`src/rtl/interrupt_controller.sv`:
```
// rtl/interrupt_controller.sv - memory-mapped timer and external interrupt source
// Drives the core's 2-bit interrupt input: [0] machine timer compare, [1] external line.
module interrupt_controller #(
   parameter int          PRESC_W   = 16,
   parameter logic [63:0] CMP_RESET = 64'hFFFF_FFFF_FFFF_FFFF
) (
   input  logic        clk,
   input  logic        reset,
   input  logic        cs,
   input  logic        rd_en,
   input  logic        wr_en,
   input  logic [31:0] addr,
   input  logic [31:0] write_data,
   input  logic [3:0]  mask,
   input  logic        ext_irq,
   output logic [31:0] read_data,
   output logic [1:0]  interrupt
);

   localparam logic [2:0] A_MTIME_LO = 3'd0;
   localparam logic [2:0] A_MTIME_HI = 3'd1;
   localparam logic [2:0] A_CMP_LO   = 3'd2;
   localparam logic [2:0] A_CMP_HI   = 3'd3;
   localparam logic [2:0] A_IE       = 3'd4;
   localparam logic [2:0] A_IP       = 3'd5;
   localparam logic [2:0] A_PRESC    = 3'd6;
   localparam logic [PRESC_W-1:0] PC_ONE = PRESC_W'(1);

   logic [63:0]        mtime_q, mtime_d;
   logic [63:0]        cmp_q, cmp_d;
   logic [PRESC_W-1:0] pc_q, pc_d;
   logic [PRESC_W-1:0] presc_q, presc_d;
   logic [1:0]         ie_q, ie_d;
   logic               ext_ip_q, ext_ip_d;
   logic               s1_q, s2_q, s3_q;
   logic [1:0]         irq_q, irq_d;

   logic        wr;
   logic [2:0]  sel;
   logic        tick;
   logic        tmr_ip;
   logic        ext_set;
   logic        ext_clr;
   logic [31:0] reg_val;
   logic [31:0] byte_mask;
   logic [31:0] wval;
   logic        unused_addr;

   assign wr          = cs & wr_en;
   assign sel         = addr[4:2];
   assign unused_addr = ^{addr[31:5], addr[1:0]};
   assign tick        = (pc_q == presc_q);
   assign tmr_ip      = (mtime_q >= cmp_q);
   assign ext_set     = s2_q & ~s3_q;
   assign ext_clr     = wr & (sel == A_IP) & mask[0] & write_data[1];

   always_comb begin
      reg_val = 32'h0;
      case (sel)
         A_MTIME_LO: reg_val = mtime_q[31:0];
         A_MTIME_HI: reg_val = mtime_q[63:32];
         A_CMP_LO:   reg_val = cmp_q[31:0];
         A_CMP_HI:   reg_val = cmp_q[63:32];
         A_IE:       reg_val = {30'h0, ie_q};
         A_IP:       reg_val = {30'h0, ext_ip_q, tmr_ip};
         A_PRESC:    reg_val = 32'(presc_q);
         default:    reg_val = 32'h0;
      endcase
   end

   assign read_data = (cs & rd_en) ? reg_val : 32'h0;

   // Byte-enable merge of the store into the currently selected register.
   assign byte_mask = {{8{mask[3]}}, {8{mask[2]}}, {8{mask[1]}}, {8{mask[0]}}};
   assign wval      = (reg_val & ~byte_mask) | (write_data & byte_mask);

   always_comb begin
      mtime_d  = mtime_q;
      cmp_d    = cmp_q;
      ie_d     = ie_q;
      presc_d  = presc_q;
      pc_d     = tick ? '0 : pc_q + PC_ONE;
      ext_ip_d = ext_set | (ext_ip_q & ~ext_clr);
      irq_d    = {ext_ip_q & ie_q[1], tmr_ip & ie_q[0]};

      // A software write to either MTIME half suppresses that cycle's increment.
      if (wr && sel == A_MTIME_LO) begin
         mtime_d[31:0] = wval;
      end else if (wr && sel == A_MTIME_HI) begin
         mtime_d[63:32] = wval;
      end else if (tick) begin
         mtime_d = mtime_q + 64'd1;
      end

      if (wr) begin
         case (sel)
            A_CMP_LO: cmp_d[31:0]  = wval;
            A_CMP_HI: cmp_d[63:32] = wval;
            A_IE:     ie_d         = wval[1:0];
            A_PRESC: begin
               presc_d = wval[PRESC_W-1:0];
               pc_d    = '0;
            end
            default: ;
         endcase
      end
   end

   always_ff @(posedge clk) begin
      if (reset) begin
         mtime_q  <= 64'h0;
         cmp_q    <= CMP_RESET;
         pc_q     <= '0;
         presc_q  <= '0;
         ie_q     <= 2'b00;
         ext_ip_q <= 1'b0;
         s1_q     <= 1'b0;
         s2_q     <= 1'b0;
         s3_q     <= 1'b0;
         irq_q    <= 2'b00;
      end else begin
         mtime_q  <= mtime_d;
         cmp_q    <= cmp_d;
         pc_q     <= pc_d;
         presc_q  <= presc_d;
         ie_q     <= ie_d;
         ext_ip_q <= ext_ip_d;
         s1_q     <= ext_irq;
         s2_q     <= s1_q;
         s3_q     <= s2_q;
         irq_q    <= irq_d;
      end
   end

   assign interrupt = irq_q;

endmodule

```
`config.mk`:
```
export PLATFORM = asap7
export DESIGN_NAME = interrupt_controller
export DESIGN_NICKNAME = d
export VERILOG_FILES = /design/src/rtl/interrupt_controller.sv
export SDC_FILE = /design/constraint.sdc
export NUM_CORES = 1
export LEC_CHECK = 0
export BUFFER_PORTS_ARGS = -buffer_cell BUFx4_ASAP7_75t_R
export CORE_UTILIZATION = 45
export CORNER = BC
export CTS_CLUSTER_SIZE = 24
export DETAILED_ROUTE_END_ITERATION = 10
export GPL_ROUTABILITY_DRIVEN = 0
export HOLD_SLACK_MARGIN = 15.0
export SLEW_MARGIN = 20
export SYNTH_ARGS = -nofsm -noshare
export SYNTH_HDL_FRONTEND = slang
export SYNTH_SLANG_ARGS = --single-unit
export TNS_END_PERCENT = 20
```
`constraint.sdc`:
```
# times in ps, capacitances in fF
create_clock -name clk -period 460 [get_ports clk]
set_input_delay 0 -clock clk [delete_from_list [all_inputs] [get_ports clk]]
set_output_delay 0 -clock clk [all_outputs]
set_load 2 [all_outputs]
```
==> results of run 1 <==
==> power groups by stage <==
stage / combinational, mW / clock, mW / sequential (mW)
2_1_floorplan: 0.219 / 0 / 0.606
3_3_place_gp: 0.265 / 0 / 0.611
3_5_place_dp: 0.265 / 0 / 0.611
4_1_cts: 0.294 / 0.607 / 0.593
5_1_grt: 0.306 / 0.622 / 0.593
6_report: 0.297 / 0.603 / 0.593
==> registers in the layout (all words and copies together), names as in the netlist <==
signal,cells
s2_q,1
s3_q,1
ie_q,2
interrupt,2
mtime_q,64
pc_q,16
cmp_q,64
presc_q,16
s1_q,1
ext_ip_q,1
==> placed cells by master (no fill, tap or decap), drive strengths merged, types with 14 or more instances in the layout <==
| cell type | instances |
|---|---|
| AND4 | 14 |
| OA211 | 52 |
| OAI21 | 31 |
| AOI21 | 15 |
| XOR2 | 18 |
| OAI22 | 28 |
| AO221 | 21 |
| BUF | 256 |
| OR2 | 91 |
| AND3 | 55 |
| NAND2 | 73 |
| OA21 | 55 |
| OA22 | 20 |
| XNOR2 | 64 |
| INV | 137 |
| OR3 | 82 |
| AND2 | 86 |
| NOR2 | 101 |
| OR4 | 29 |
| AO21 | 126 |
| AO22 | 16 |
| DFFHQN | 168 |
==> worst min-delay path, cell delays in order <==
cell and delay (ps):
BUFx2_ASAP7_75t_R 10, BUFx4_ASAP7_75t_R 17, BUFx2_ASAP7_75t_R 13, OA21x2_ASAP7_75t_R 16
BUFx2_ASAP7_75t_R 18, NAND2x1_ASAP7_75t_R 12, AOI21x1_ASAP7_75t_R 8
==> layout make-up <==
type	instances	area [um^2]	area share
Tap cell	144	4.199	0.02146
Clock buffer	25	5.613	0.02869
Multi-Input combinational cell	1048	111.0	0.5675
Timing Repair Buffer	231	19.36	0.09897
Inverter	130	5.686	0.02907
Sequential cell	168	48.99	0.2504
Clock inverter	7	0.7582	0.003875
==> kinds of logic (layout without fill, tap and decap cells) <==
group	Yosys count	in the layout	synth area share
flops	168	168	0.2825
buf+inv	233	393	0.07711
simple gates	551	551	0.2859
compound gates	405	405	0.2710
xor+xnor	82	82	0.07585
fa+ha+maj	10	10	0.007568
==> per-layer routing <==
layer | share of wire | vias to the layer above | wire [um]
M7 | 0 | - | 0
M3 | 0.49 | 887 | 2393
M2 | 0.39 | 7986 | 1929
M6 | 0 | 0 | 0
M4 | 0.099 | 66 | 482
M1 | - | 5342 | -
M5 | 0.018 | 0 | 88
==> path summary, 6_finish.rpt <==
path | endpoint | slack [ps] | depth (start not counted)
max | mtime_q[61] | 88 | 9
min | mtime_q[6] | 18 | 7
max reg2reg | mtime_q[61] | 88 | 9
min reg2reg | s3_q | 36 | 1
==> stage by stage <==
step / area (um^2) / cells
3_3_place_gp: 179.3 / 1585
6_report: 195.6 / 1753
4_1_cts: 195.6 / 1753
5_1_grt: 195.6 / 1753
2_1_floorplan: 173.4 / 1449
3_5_place_dp: 179.3 / 1585
==> PnR_summary.wiki, run 1 <==
{| class="wikitable"
! Metric !! Value
|-
| Run status || completed
|-
| Share of total power in sequential cells || 0.397
|-
| Die Outline Area || 467.8 um^2
|-
| Clock transition at the registers of the reported paths || 15 ps
|-
| Setup repair after global routing missed its margin || no
|-
| Post-synthesis register bit count || around 170
|-
| Post-layout nets || between 1500 and 2000
|-
| Crit-path max FO || 10
|-
| Most frequent cell on the critical path || OR4x1_ASAP7_75t_R
|-
| Sequential cell area fraction in the yosys report || 0.2825
|-
| Vias after detailed routing || 14281
|-
| First-pass iteration count of the detailed router || 4
|-
| Switching share of power || 0.2869
|-
| Category of the most critical setup path || reg2reg
|-
| Critical hold path startpoint || write_data[6]
|-
| Congestion Overflow GR || 0
|-
| Vias/cell || approximately 8
|-
| R2R Path Start || mtime_q[2]
|-
| Most frequently used flop master after synthesis || DFFHQNx1_ASAP7_75t_R
|-
| Design internal power || 1.064 mW
|-
| Number of remaining DRC errors || 0
|-
| Pin count of the biggest net entering global routing || 55
|-
| Clock latency at the later pin of the worst-skew pair || 67 ps
|-
| Detailed-route wire length per cell || around 2.8 um
|-
| Slew at the pin with the worst max-slew slack || between 150 and 200 ps
|-
| Arrival time at the worst endpoint || 424 ps
|-
| Antenna diode count || 0
|-
| Clock buffers created by TritonCTS || 17
|-
| Max-slew violation total from the final report || 0
|-
| Most crowded layer after global routing || M2
|-
| Power share of the clock group || 0.404
|-
| Cell count after synthesis || 1449
|-
| Combinational fraction of design power || 0.199
|-
| Max H-tree Level || 4
|-
| Top-level I/O count || between 100 and 150
|-
| First-pass GRT wire length || 7240 um
|-
| Launching element type of the critical path || register
|-
| Proportion of synthesized flip-flops having asynchronous set or reset || 0
|-
| Yosys warnings || 1
|-
| First-iteration detailed-routing DRC count || 299
|-
| TritonCTS clock tree || done
|-
| Routing usage on M2 || 0.3032
|-
| Slowest-stage cell, CP || DFFHQNx1_ASAP7_75t_R
|-
| Clk root buf || BUFx4_ASAP7_75t_R
|-
| Static leakage power || 133.2 nW
|-
| Number of buffers and inverters on the critical path || 0
|-
| Final total negative setup slack || 0 ps
|-
| Library cells used by synthesis || 39
|-
| Critical path startpoint || mtime_q[2]
|-
| Max-Cap Viols || 0
|-
| Netlist area before placement || 173.4 um^2
|-
| Global routing usage on M4 || 0.03051
|-
| Post-Syn Area per Cell || 0.1197 um^2
|-
| Layout-stage area growth over the synthesis result || 12.83%
|-
| Total global-route track usage || 0.1263
|-
| Most frequently used cell type in the post-synthesis netlist || DFFHQNx1_ASAP7_75t_R
|-
| Category of cells accounting for the largest share of critical-path delay || simple AND/OR/NAND/NOR gates
|-
| Quantity of hold-fixing buffers added after cts || 136
|-
| Largest stage delay, worst path || 54 ps
|-
| Detailed Route WL || approximately 4900 um
|-
| Number of buffers inserted by post-CTS setup repair || 0
|-
| Tightest slew margin relative to the limit || 0.5088
|-
| Worst hold path type || in2reg
|-
| Pwr dens || 7627 mW/mm^2
|-
| Hold Fails Final Rpt || 0
|-
| Required time of the critical path || 511 ps
|-
| Core region area || ~380 um^2
|-
| Worst slack at placement || 91.56 ps
|-
| Minimum clock period after layout || 372.4 ps
|-
| Number of nets with antenna violations after routing || 0
|-
| Most numerous cell types in the synthesized netlist || 168 x DFFHQNx1_ASAP7_75t_R, 130 x INVx1_ASAP7_75t_R, 126 x AO21x1_ASAP7_75t_R, 101 x NOR2x1_ASAP7_75t_R, 99 x BUFx2_ASAP7_75t_R
|-
| Area contributors post-synth || DFFHQNx1_ASAP7_75t_R 28%, AO21x1_ASAP7_75t_R 6.4%, XNOR2x2_ASAP7_75t_R 5.9%
|-
| Gates resized, CTS repair || 0
|-
| Height of the chip || approximately 22 um
|-
| Net Count, Synth || approximately 1500
|-
| Buffers from clock root to sink, at most || 2
|-
| Largest area contributor in the netlist || DFFHQNx1_ASAP7_75t_R
|-
| Port Buffers || 78
|-
| Horizontal die dimension || 21.63 um
|-
| Clock net sink count || 168
|-
| Setup clock skew after layout || about 5.6 ps
|-
| Vias in the first global route || 12537
|-
| Final worst hold slack || 17.53 ps
|-
| Final clock period utilization by the worst path || 0.8095
|-
| FMAX || 2686 MHz
|-
| Post-route core utilization || 0.5134
|-
| Half-perimeter wire length of the detailed placement result || 3395 um
|-
| Number of fill cells in the layout || 2028
|-
| Share of the synthesized area in the top cell type || 0.2825
|-
| Initial cell density of the core || 0.4550
|-
| Total design power || 1.492 mW
|-
| Ordered list of cells on the worst path || OR4x1 -> OR4x2 -> OR4x1 -> OR4x1 -> OR3x2 -> OR4x1 -> OR5x1 -> AO21x1 -> AOI221x1
|-
| M3 layer usage reported by global route || 0.2579
|-
| Setup slack after layout || 87.63 ps
|-
| FP Rows || approximately 70
|-
| Peak supply drop || 3.689 mV
|-
| Net Switching || 0.4281 mW
|-
| Type of destination of the critical path || register
|-
| Proportion of layout cells with a drive suffix above 1 || 0.4201
|-
| Final number of setup-violating endpoints || 0
|}
No activity file was read; power rests on OpenSTA's default activity.
==> run 2: changes to the inputs <==
--- a/config.mk
+++ b/config.mk
@@ -12,6 +12,7 @@
 export DETAILED_ROUTE_END_ITERATION = 10
 export GPL_ROUTABILITY_DRIVEN = 0
 export HOLD_SLACK_MARGIN = 15.0
+export PLACE_DENSITY = 0.67
 export SLEW_MARGIN = 20
 export SYNTH_ARGS = -nofsm -noshare
 export SYNTH_HDL_FRONTEND = slang
==> constraint.sdc (replaced) <==
# times in ps, capacitances in fF
create_clock -name clk -period 304 [get_ports clk]
set_input_delay 0 -clock clk [delete_from_list [all_inputs] [get_ports clk]]
set_output_delay 0 -clock clk [all_outputs]
set_load 2 [all_outputs]
==> PnR_summary.wiki, run 2 (synthesis results as in run 1) <==
{| class="wikitable"
! Metric !! Value
|-
| Clock transition at the registers of the reported paths || 15 ps (about the same)
|-
| Biggest regs || cmp_q x64, mtime_q x64 (unchanged)
|-
| Half-perimeter wire length of the detailed placement result || 3446 um (was 3395 um)
|-
| Clock net sink count || 168 (unchanged)
|-
| Number of buffers and inverters on the critical path || 1 (was 0)
|-
| Minimum clock period after layout || 339.3 ps
|-
| Static leakage power || 148.2 nW (was 133.2 nW)
|-
| Max-slew violation total from the final report || 0 (unchanged)
|-
| Slew at the pin with the worst max-slew slack || 133.9 ps (was 157.2 ps)
|-
| Worst slack at placement || 6.012 ps (was 91.56 ps)
|-
| Worst Hold Depth || 5 (was 7)
|-
| Setup clock skew after layout || 6.695 ps (was 5.586 ps)
|-
| FP Rows || 72 (unchanged)
|-
| Worst hold path type || in2reg (unchanged)
|-
| Most frequent cell on the critical path || AND4x1_ASAP7_75t_R (was OR4x1_ASAP7_75t_R)
|-
| Commonest cells after routing, fill and taps aside || 167 x DFFHQNx1_ASAP7_75t_R, 135 x BUFx2_ASAP7_75t_R, 129 x INVx1_ASAP7_75t_R (was 168 x DFFHQNx1_ASAP7_75t_R, 138 x BUFx2_ASAP7_75t_R, 130 x INVx1_ASAP7_75t_R)
|-
| Initial cell density of the core || 0.4550 (unchanged)
|-
| Setup repair after global routing missed its margin || yes (was no)
|-
| TritonCTS clock tree || done (unchanged)
|-
| First-pass GRT wire length || 7175 um (was 7240 um)
|-
| First-pass iteration count of the detailed router || 5 (was 4)
|-
| Logic depth of the worst path, buffers included || 10 (was 9)
|-
| FMAX || 2947 MHz
|-
| Max-Cap Viols || 0 (unchanged)
|-
| Congestion Overflow GR || 0 (unchanged)
|-
| Clock buffers created by TritonCTS || 17 (unchanged)
|-
| Vias in the first global route || 13236 (was 12537)
|-
| Hold Fails Final Rpt || 0 (unchanged)
|-
| Number of remaining DRC errors || 0 (unchanged)
|-
| Vias/cell || 7.889 (was 8.147)
|-
| Die Outline Area || 467.8 um^2 (unchanged)
|-
| Largest stage delay, worst path || 50 ps (was 54 ps)
|-
| Required time of the critical path || 304 ps (was 511 ps)
|-
| Launching element type of the critical path || register (unchanged)
|-
| Pwr dens || 11060 mW/mm^2 (was 7627 mW/mm^2)
|-
| Peak supply drop || 5.606 mV (was 3.689 mV)
|-
| Detailed-route wire length per cell || 2.581 um (was 2.791 um)
|-
| Clock latency at the later pin of the worst-skew pair || 68 ps (was 67 ps)
|-
| Layout-stage area growth over the synthesis result || 18.72% (was 12.83%)
|-
| Number of fill cells in the layout || 1958 (was 2028)
|-
| Type of destination of the critical path || primary output (was register)
|-
| Run status || finished, violations left (was completed)
|-
| Final total negative setup slack || -41.06 ps (was 0 ps)
|-
| Buffers from clock root to sink, at most || 2 (unchanged)
|-
| Core region area || 381.1 um^2 (unchanged)
|-
| Pin count of the biggest net entering global routing || 66 (was 55)
|-
| Number of nets with antenna violations after routing || 0 (unchanged)
|-
| Category of the most critical setup path || reg2out (was reg2reg)
|-
| Vias after detailed routing || 14658 (was 14281)
|-
| Post-layout nets || 1775 (was 1670)
|-
| Horizontal die dimension || 21.63 um (unchanged)
|-
| Ordered list of cells on the worst path || XNOR2x2 -> AND4x1 -> AND2x2 -> OA211x2 -> AND4x1 -> AND4x1 -> AO211x2 -> AO21x1 -> AND3x1 -> BUFx4f (was OR4x1 -> OR4x2 -> OR4x1 -> OR4x1 -> OR3x2 -> OR4x1 -> OR5x1 -> AO21x1 -> AOI221x1)
|-
| Tightest slew margin relative to the limit || 0.5815 (was 0.5088)
|-
| Final clock period utilization by the worst path || 1.116
|-
| Category of cells accounting for the largest share of critical-path delay || simple AND/OR/NAND/NOR gates (unchanged)
|-
| Slowest-stage cell, CP || DFFHQNx1_ASAP7_75t_R (unchanged)
|-
| Max H-tree Level || 4 (unchanged)
|-
| Top-level I/O count || 108 (unchanged)
|-
| Antenna diode count || 0 (unchanged)
|-
| Setup slack after layout || -35.29 ps (was 87.63 ps)
|-
| Most common cell after layout, fill and taps aside || DFFHQNx1_ASAP7_75t_R (unchanged)
|-
| Crit-path max FO || 4 (was 10)
|-
| First-iteration detailed-routing DRC count || 304 (was 299)
|-
| Violations in the final reports || negative setup slack
|-
| Arrival time at the worst endpoint || 339 ps (was 424 ps)
|-
| FF-to-FF path depth || 11 (was 9)
|-
| Height of the chip || 21.63 um (unchanged)
|-
| Proportion of layout cells with a drive suffix above 1 || 0.4592 (was 0.4201)
|-
| Port Buffers || 78 (unchanged)
|-
| Clk root buf || BUFx4_ASAP7_75t_R (unchanged)
|-
| Final number of setup-violating endpoints || 4 (was 0)
|-
| Total global-route track usage || 0.1241 (was 0.1263)
|-
| Detailed Route WL || 4796 um (was 4893 um)
|}
[run 2: cell types whose count changed in the layout (fill, tap and decap cells not counted), sizes merged]
cell / delta
CKINVDC: +2
BUF: +103
[run 2: per-stage QoR]
step | util | total power [mW] | instance area (um^2) | hold WS [ps] | std cells
after global routing | 0.5402 | 2.318 | 205.8 | 15.52 | 1858
after CTS | 0.5388 | 2.271 | 205.3 | 15.02 | 1852
after detailed placement | 0.4932 | 1.352 | 187.9 | 19.89 | 1678
after global placement | 0.4932 | 1.350 | 187.9 | 19.94 | 1678
after floorplan | - | 1.248 | 173.4 | 2.153 | 1449
final | 0.5402 | 2.276 | 205.8 | 16.35 | 1858
[run 2: final timing paths]
kind | slack (ps) | from | end
setup / recovery | -35 | mtime_q[62] | read_data[0]
hold reg to reg | 35 | s2_q | s3_q
hold / removal | 16 | mask[1] | presc_q[12]
setup reg to reg | -3 | pc_q[7] | mtime_q[19]
[run 2: tightest hold or removal path: cells and delay by family]
family,cells,cell delay (ps)
and+or+nand+nor,1,8
buffers and inverters,2,31
AOI/OAI and AO/OA,2,52
[run 2: routing by layer]
metal / vias to the layer above / wire length [um] / GRT usage
M7: - / 0 / 0
M6: 0 / 0 / 0
M5: 0 / 76 / 0.01757
M4: 78 / 596 / 0.03639
M3: 1081 / 2340 / 0.2570
M2: 7947 / 1783 / 0.2899
M1: 5552 / - / -
[run 2: report_power, final]
group	internal [mW]	leakage (nW)	switching [mW]	total [mW]
logic	0.228	117	0.260	0.487
clock network	0.521	5.98	0.383	0.903
registers	0.864	25.2	0.0216	0.885
total	1.61	148	0.664	2.28
[run 2: repair_timing]
item / 4_1_cts / 5_1_grt
setup buffers: 8 / 6
hold buffers: 134 / 1
gates resized for setup: 3 / 2
endpoints found under the hold margin: 163 / 2
pin swaps: 12 / 16
setup endpoints to repair: 1 / 19
[run 2: final cells by class]
class                      instances  area (um^2)  area share
multi-input combinational       1048        111.2      0.5404
inverter                         130        5.701     0.02770
tap                              144        4.199     0.02040
timing repair buffer             336        28.99      0.1408
clock buffer                      23        5.263     0.02557
sequential                       168        49.00      0.2381
clock inverter                     9        1.443    0.007012
==> run 3: changes to the inputs <==
--- a/config.mk
+++ b/config.mk
@@ -6,13 +6,13 @@
 export NUM_CORES = 1
 export LEC_CHECK = 0
 export BUFFER_PORTS_ARGS = -buffer_cell BUFx4_ASAP7_75t_R
-export CORE_UTILIZATION = 45
+export CORE_UTILIZATION = 55
 export CORNER = BC
 export CTS_CLUSTER_SIZE = 24
 export DETAILED_ROUTE_END_ITERATION = 10
 export GPL_ROUTABILITY_DRIVEN = 0
 export HOLD_SLACK_MARGIN = 15.0
-export PLACE_DENSITY = 0.67
+export PLACE_DENSITY = 0.79
 export SLEW_MARGIN = 20
 export SYNTH_ARGS = -nofsm -noshare
 export SYNTH_HDL_FRONTEND = slang
==> PnR_summary.wiki, run 3 (synthesis results as in run 1) <==
{| class="wikitable"
! Metric !! Value
|-
| Category of the most critical setup path || reg2out (unchanged)
|-
| Total design power || 2.305 mW (was 2.276 mW)
|-
| Arrival time at the worst endpoint || 333 ps (was 339 ps)
|-
| Layout-stage area growth over the synthesis result || 17.54% (was 18.72%)
|-
| Clock buffers created by TritonCTS || 17 (unchanged)
|-
| Max-Cap Viols || 0 (unchanged)
|-
| Commonest cells after routing, fill and taps aside || 167 x DFFHQNx1_ASAP7_75t_R, 138 x BUFx2_ASAP7_75t_R, 129 x INVx1_ASAP7_75t_R (was 167 x DFFHQNx1_ASAP7_75t_R, 135 x BUFx2_ASAP7_75t_R, 129 x INVx1_ASAP7_75t_R)
|-
| Design Area, Final || 203.8 um^2 (was 205.8 um^2)
|-
| R2R Path Start || mtime_q[28] (was pc_q[7])
|-
| Horizontal die dimension || 19.76 um (was 21.63 um)
|-
| Routed M4 length || 757 um (was 596 um)
|-
| First-pass GRT wire length || 7094 um (was 7175 um)
|-
| Worst hold path type || in2reg (unchanged)
|-
| Detailed-route wire length per cell || 2.582 um (was 2.581 um)
|-
| Pin count of the biggest net entering global routing || 94 (was 66)
|-
| First-iteration detailed-routing DRC count || 410 (was 304)
|-
| Initial cell density of the core || 0.5578 (was 0.4550)
|-
| Final clock period utilization by the worst path || 1.096 (was 1.116)
|-
| Post-layout nets || 1756 (was 1775)
|-
| Vias/cell || 8.169 (was 7.889)
|-
| FMAX || 3001 MHz (was 2947 MHz)
|-
| FF-to-FF path depth || 10 (was 11)
|-
| Max-slew violation total from the final report || 0 (unchanged)
|-
| Proportion of layout cells with a drive suffix above 1 || 0.4545 (was 0.4592)
|-
| Port Buffers || 78 (unchanged)
|-
| Final number of setup-violating endpoints || 2 (was 4)
|-
| Setup clock skew after layout || 5.347 ps (was 6.695 ps)
|-
| Pwr dens || 11310 mW/mm^2 (was 11060 mW/mm^2)
|-
| FP Rows || 65 (was 72)
|-
| End point of the worst hold path || cmp_q[44] (was presc_q[12])
|-
| Vias in the first global route || 13302 (was 13236)
|-
| Congestion Overflow GR || 0 (unchanged)
|-
| Final worst hold slack || 16.16 ps (was 16.35 ps)
|-
| First-pass iteration count of the detailed router || 4 (was 5)
|-
| Total global-route track usage || 0.1445 (was 0.1241)
|-
| Minimum clock period after layout || 333.2 ps (was 339.3 ps)
|-
| Reg-to-reg setup timing slack || -3 ps (about the same)
|-
| Total M3 wirelength after detailed routing || 2328 um (was 2340 um)
|-
| Violations in the final reports || negative setup slack (unchanged)
|-
| Core region area || 310.8 um^2 (was 381.1 um^2)
|-
| TritonCTS clock tree || done (unchanged)
|-
| Max H-tree Level || 4 (unchanged)
|-
| Clk root buf || BUFx4_ASAP7_75t_R (unchanged)
|-
| Worst reg2reg path endpoint || mtime_q[61] (was mtime_q[19])
|-
| Launching element type of the critical path || register (unchanged)
|-
| Number of remaining DRC errors || 0 (unchanged)
|-
| Final non-filler cell total || 1824 (was 1858)
|-
| Slew at the pin with the worst max-slew slack || 229.8 ps (was 133.9 ps)
|-
| Clock latency at the later pin of the worst-skew pair || 66 ps (was 68 ps)
|-
| Crit-path max FO || 4 (unchanged)
|-
| Static leakage power || 146.7 nW (was 148.2 nW)
|-
| Setup repair after global routing missed its margin || yes (unchanged)
|-
| Antenna diode count || 0 (unchanged)
|-
| Top-level I/O count || 108 (unchanged)
|-
| Post-placement cell count || 1650 (was 1678)
|-
| Buffers from clock root to sink, at most || 2 (unchanged)
|-
| Clock transition at the registers of the reported paths || 14 ps (was 15 ps)
|-
| Height of the chip || 19.76 um (was 21.63 um)
|-
| Worst Hold Depth || 6 (was 5)
|-
| Biggest regs || cmp_q x64, mtime_q x64 (unchanged)
|-
| Vias after detailed routing || 14901 (was 14658)
|-
| Tightest slew margin relative to the limit || 0.2818 (was 0.5815)
|-
| Detailed Route WL || 4710 um (was 4796 um)
|-
| Die Outline Area || 390.3 um^2 (was 467.8 um^2)
|-
| Critical hold path startpoint || write_data[12] (was mask[1])
|-
| Required time of the critical path || 304 ps (about the same)
|-
| Hold Fails Final Rpt || 0 (unchanged)
|-
| M2 routed wirelength after detailed routing || 1519 um (was 1783 um)
|-
| Most common cell after layout, fill and taps aside || DFFHQNx1_ASAP7_75t_R (unchanged)
|-
| Clock net sink count || 168 (unchanged)
|-
| Critical path startpoint || mtime_q[62] (unchanged)
|-
| Half-perimeter wire length of the detailed placement result || 3286 um (was 3446 um)
|-
| Number of nets with antenna violations after routing || 0 (unchanged)
|-
| Setup slack after layout || -29.25 ps (was -35.29 ps)
|-
| Run status || finished, violations left (unchanged)
|-
| Instance area after placement || 186.5 um^2 (was 187.9 um^2)
|-
| Type of destination of the critical path || primary output (unchanged)
|-
| Peak supply drop || 5.819 mV (was 5.606 mV)
|}
## run 3: cell count changes in the layout (fill, tap and decap cells not counted), moves of 2 or more
cell / delta
BUFx3_ASAP7_75t_R: -26
INVx5_ASAP7_75t_R: -3
CKINVDCx5p33_ASAP7_75t_R: -2
INVx6_ASAP7_75t_R: +2
BUFx2_ASAP7_75t_R: +3
BUFx6f_ASAP7_75t_R: +5
BUFx12_ASAP7_75t_R: -2
BUFx24_ASAP7_75t_R: +2
INVx3_ASAP7_75t_R: +3
## run 3: worst max-delay path by stage
stage                         endpoint  slack [ps]  cells after the start
after detailed placement   mtime_q[39]          10                     10
after floorplan            mtime_q[61]         -23                     11
after global placement     mtime_q[39]          10                     10
final                     read_data[0]         -29                     10
after global routing      read_data[0]         -39                     11
after CTS                 read_data[0]         -32                     11
## run 3: metrics by stage
step | util | TNS (ps) | setup slack, ps
floorplan | - | -95.54 | -22.97
global placement | 0.6000 | 0 | 10.35
detailed placement | 0.6000 | 0 | 9.561
CTS | 0.6542 | -32.02 | -32.02
global route | 0.6556 | -60.86 | -39.28
finish | 0.6556 | -32.37 | -29.25
## run 3: repair_timing
action                                 CTS  global route
setup buffers                            5             1
pin swaps                                5            18
setup endpoints to repair                1             9
gates resized for setup                  3             7
hold buffers                           134             3
endpoints found under the hold margin  168             2
## run 3: critical path: stages (launching register included)
cell,delay [ps]
DFFHQNx1_ASAP7_75t_R,49
XNOR2x2_ASAP7_75t_R,26
AND4x1_ASAP7_75t_R,27
AND2x2_ASAP7_75t_R,18
OA211x2_ASAP7_75t_R,20
AND4x1_ASAP7_75t_R,30
AND4x1_ASAP7_75t_R,25
AO211x2_ASAP7_75t_R,24
AO21x1_ASAP7_75t_R,14
AND3x1_ASAP7_75t_R,20
BUFx4f_ASAP7_75t_R,14
## run 3: layout make-up
cell class                 instances  area [um^2]
clock buffer                      23        5.628
sequential                       168        49.00
timing repair buffer             317        27.59
inverter                         130        5.701
tap                              130        3.791
multi-input combinational       1048        111.3
clock inverter                     8       0.8019
fill                            1503        107.0
## run 3: metal layers
| metal | track usage | share of wire | vias up |
|---|---|---|---|
| M7 | 0 | 0 | - |
| M6 | 0 | 0 | 0 |
| M5 | 0.02643 | 0.022 | 0 |
| M4 | 0.04570 | 0.16 | 107 |
| M3 | 0.3035 | 0.49 | 1341 |
| M2 | 0.3240 | 0.32 | 7940 |
| M1 | - | - | 5513 |
## run 3: power breakdown
group / switching (mW) / internal (mW) / leakage [nW] / total [mW]
clock: 0.372 / 0.553 / 6.17 / 0.926
sequential: 0.0224 / 0.864 / 25.2 / 0.886
combinational: 0.261 / 0.232 / 115 / 0.493
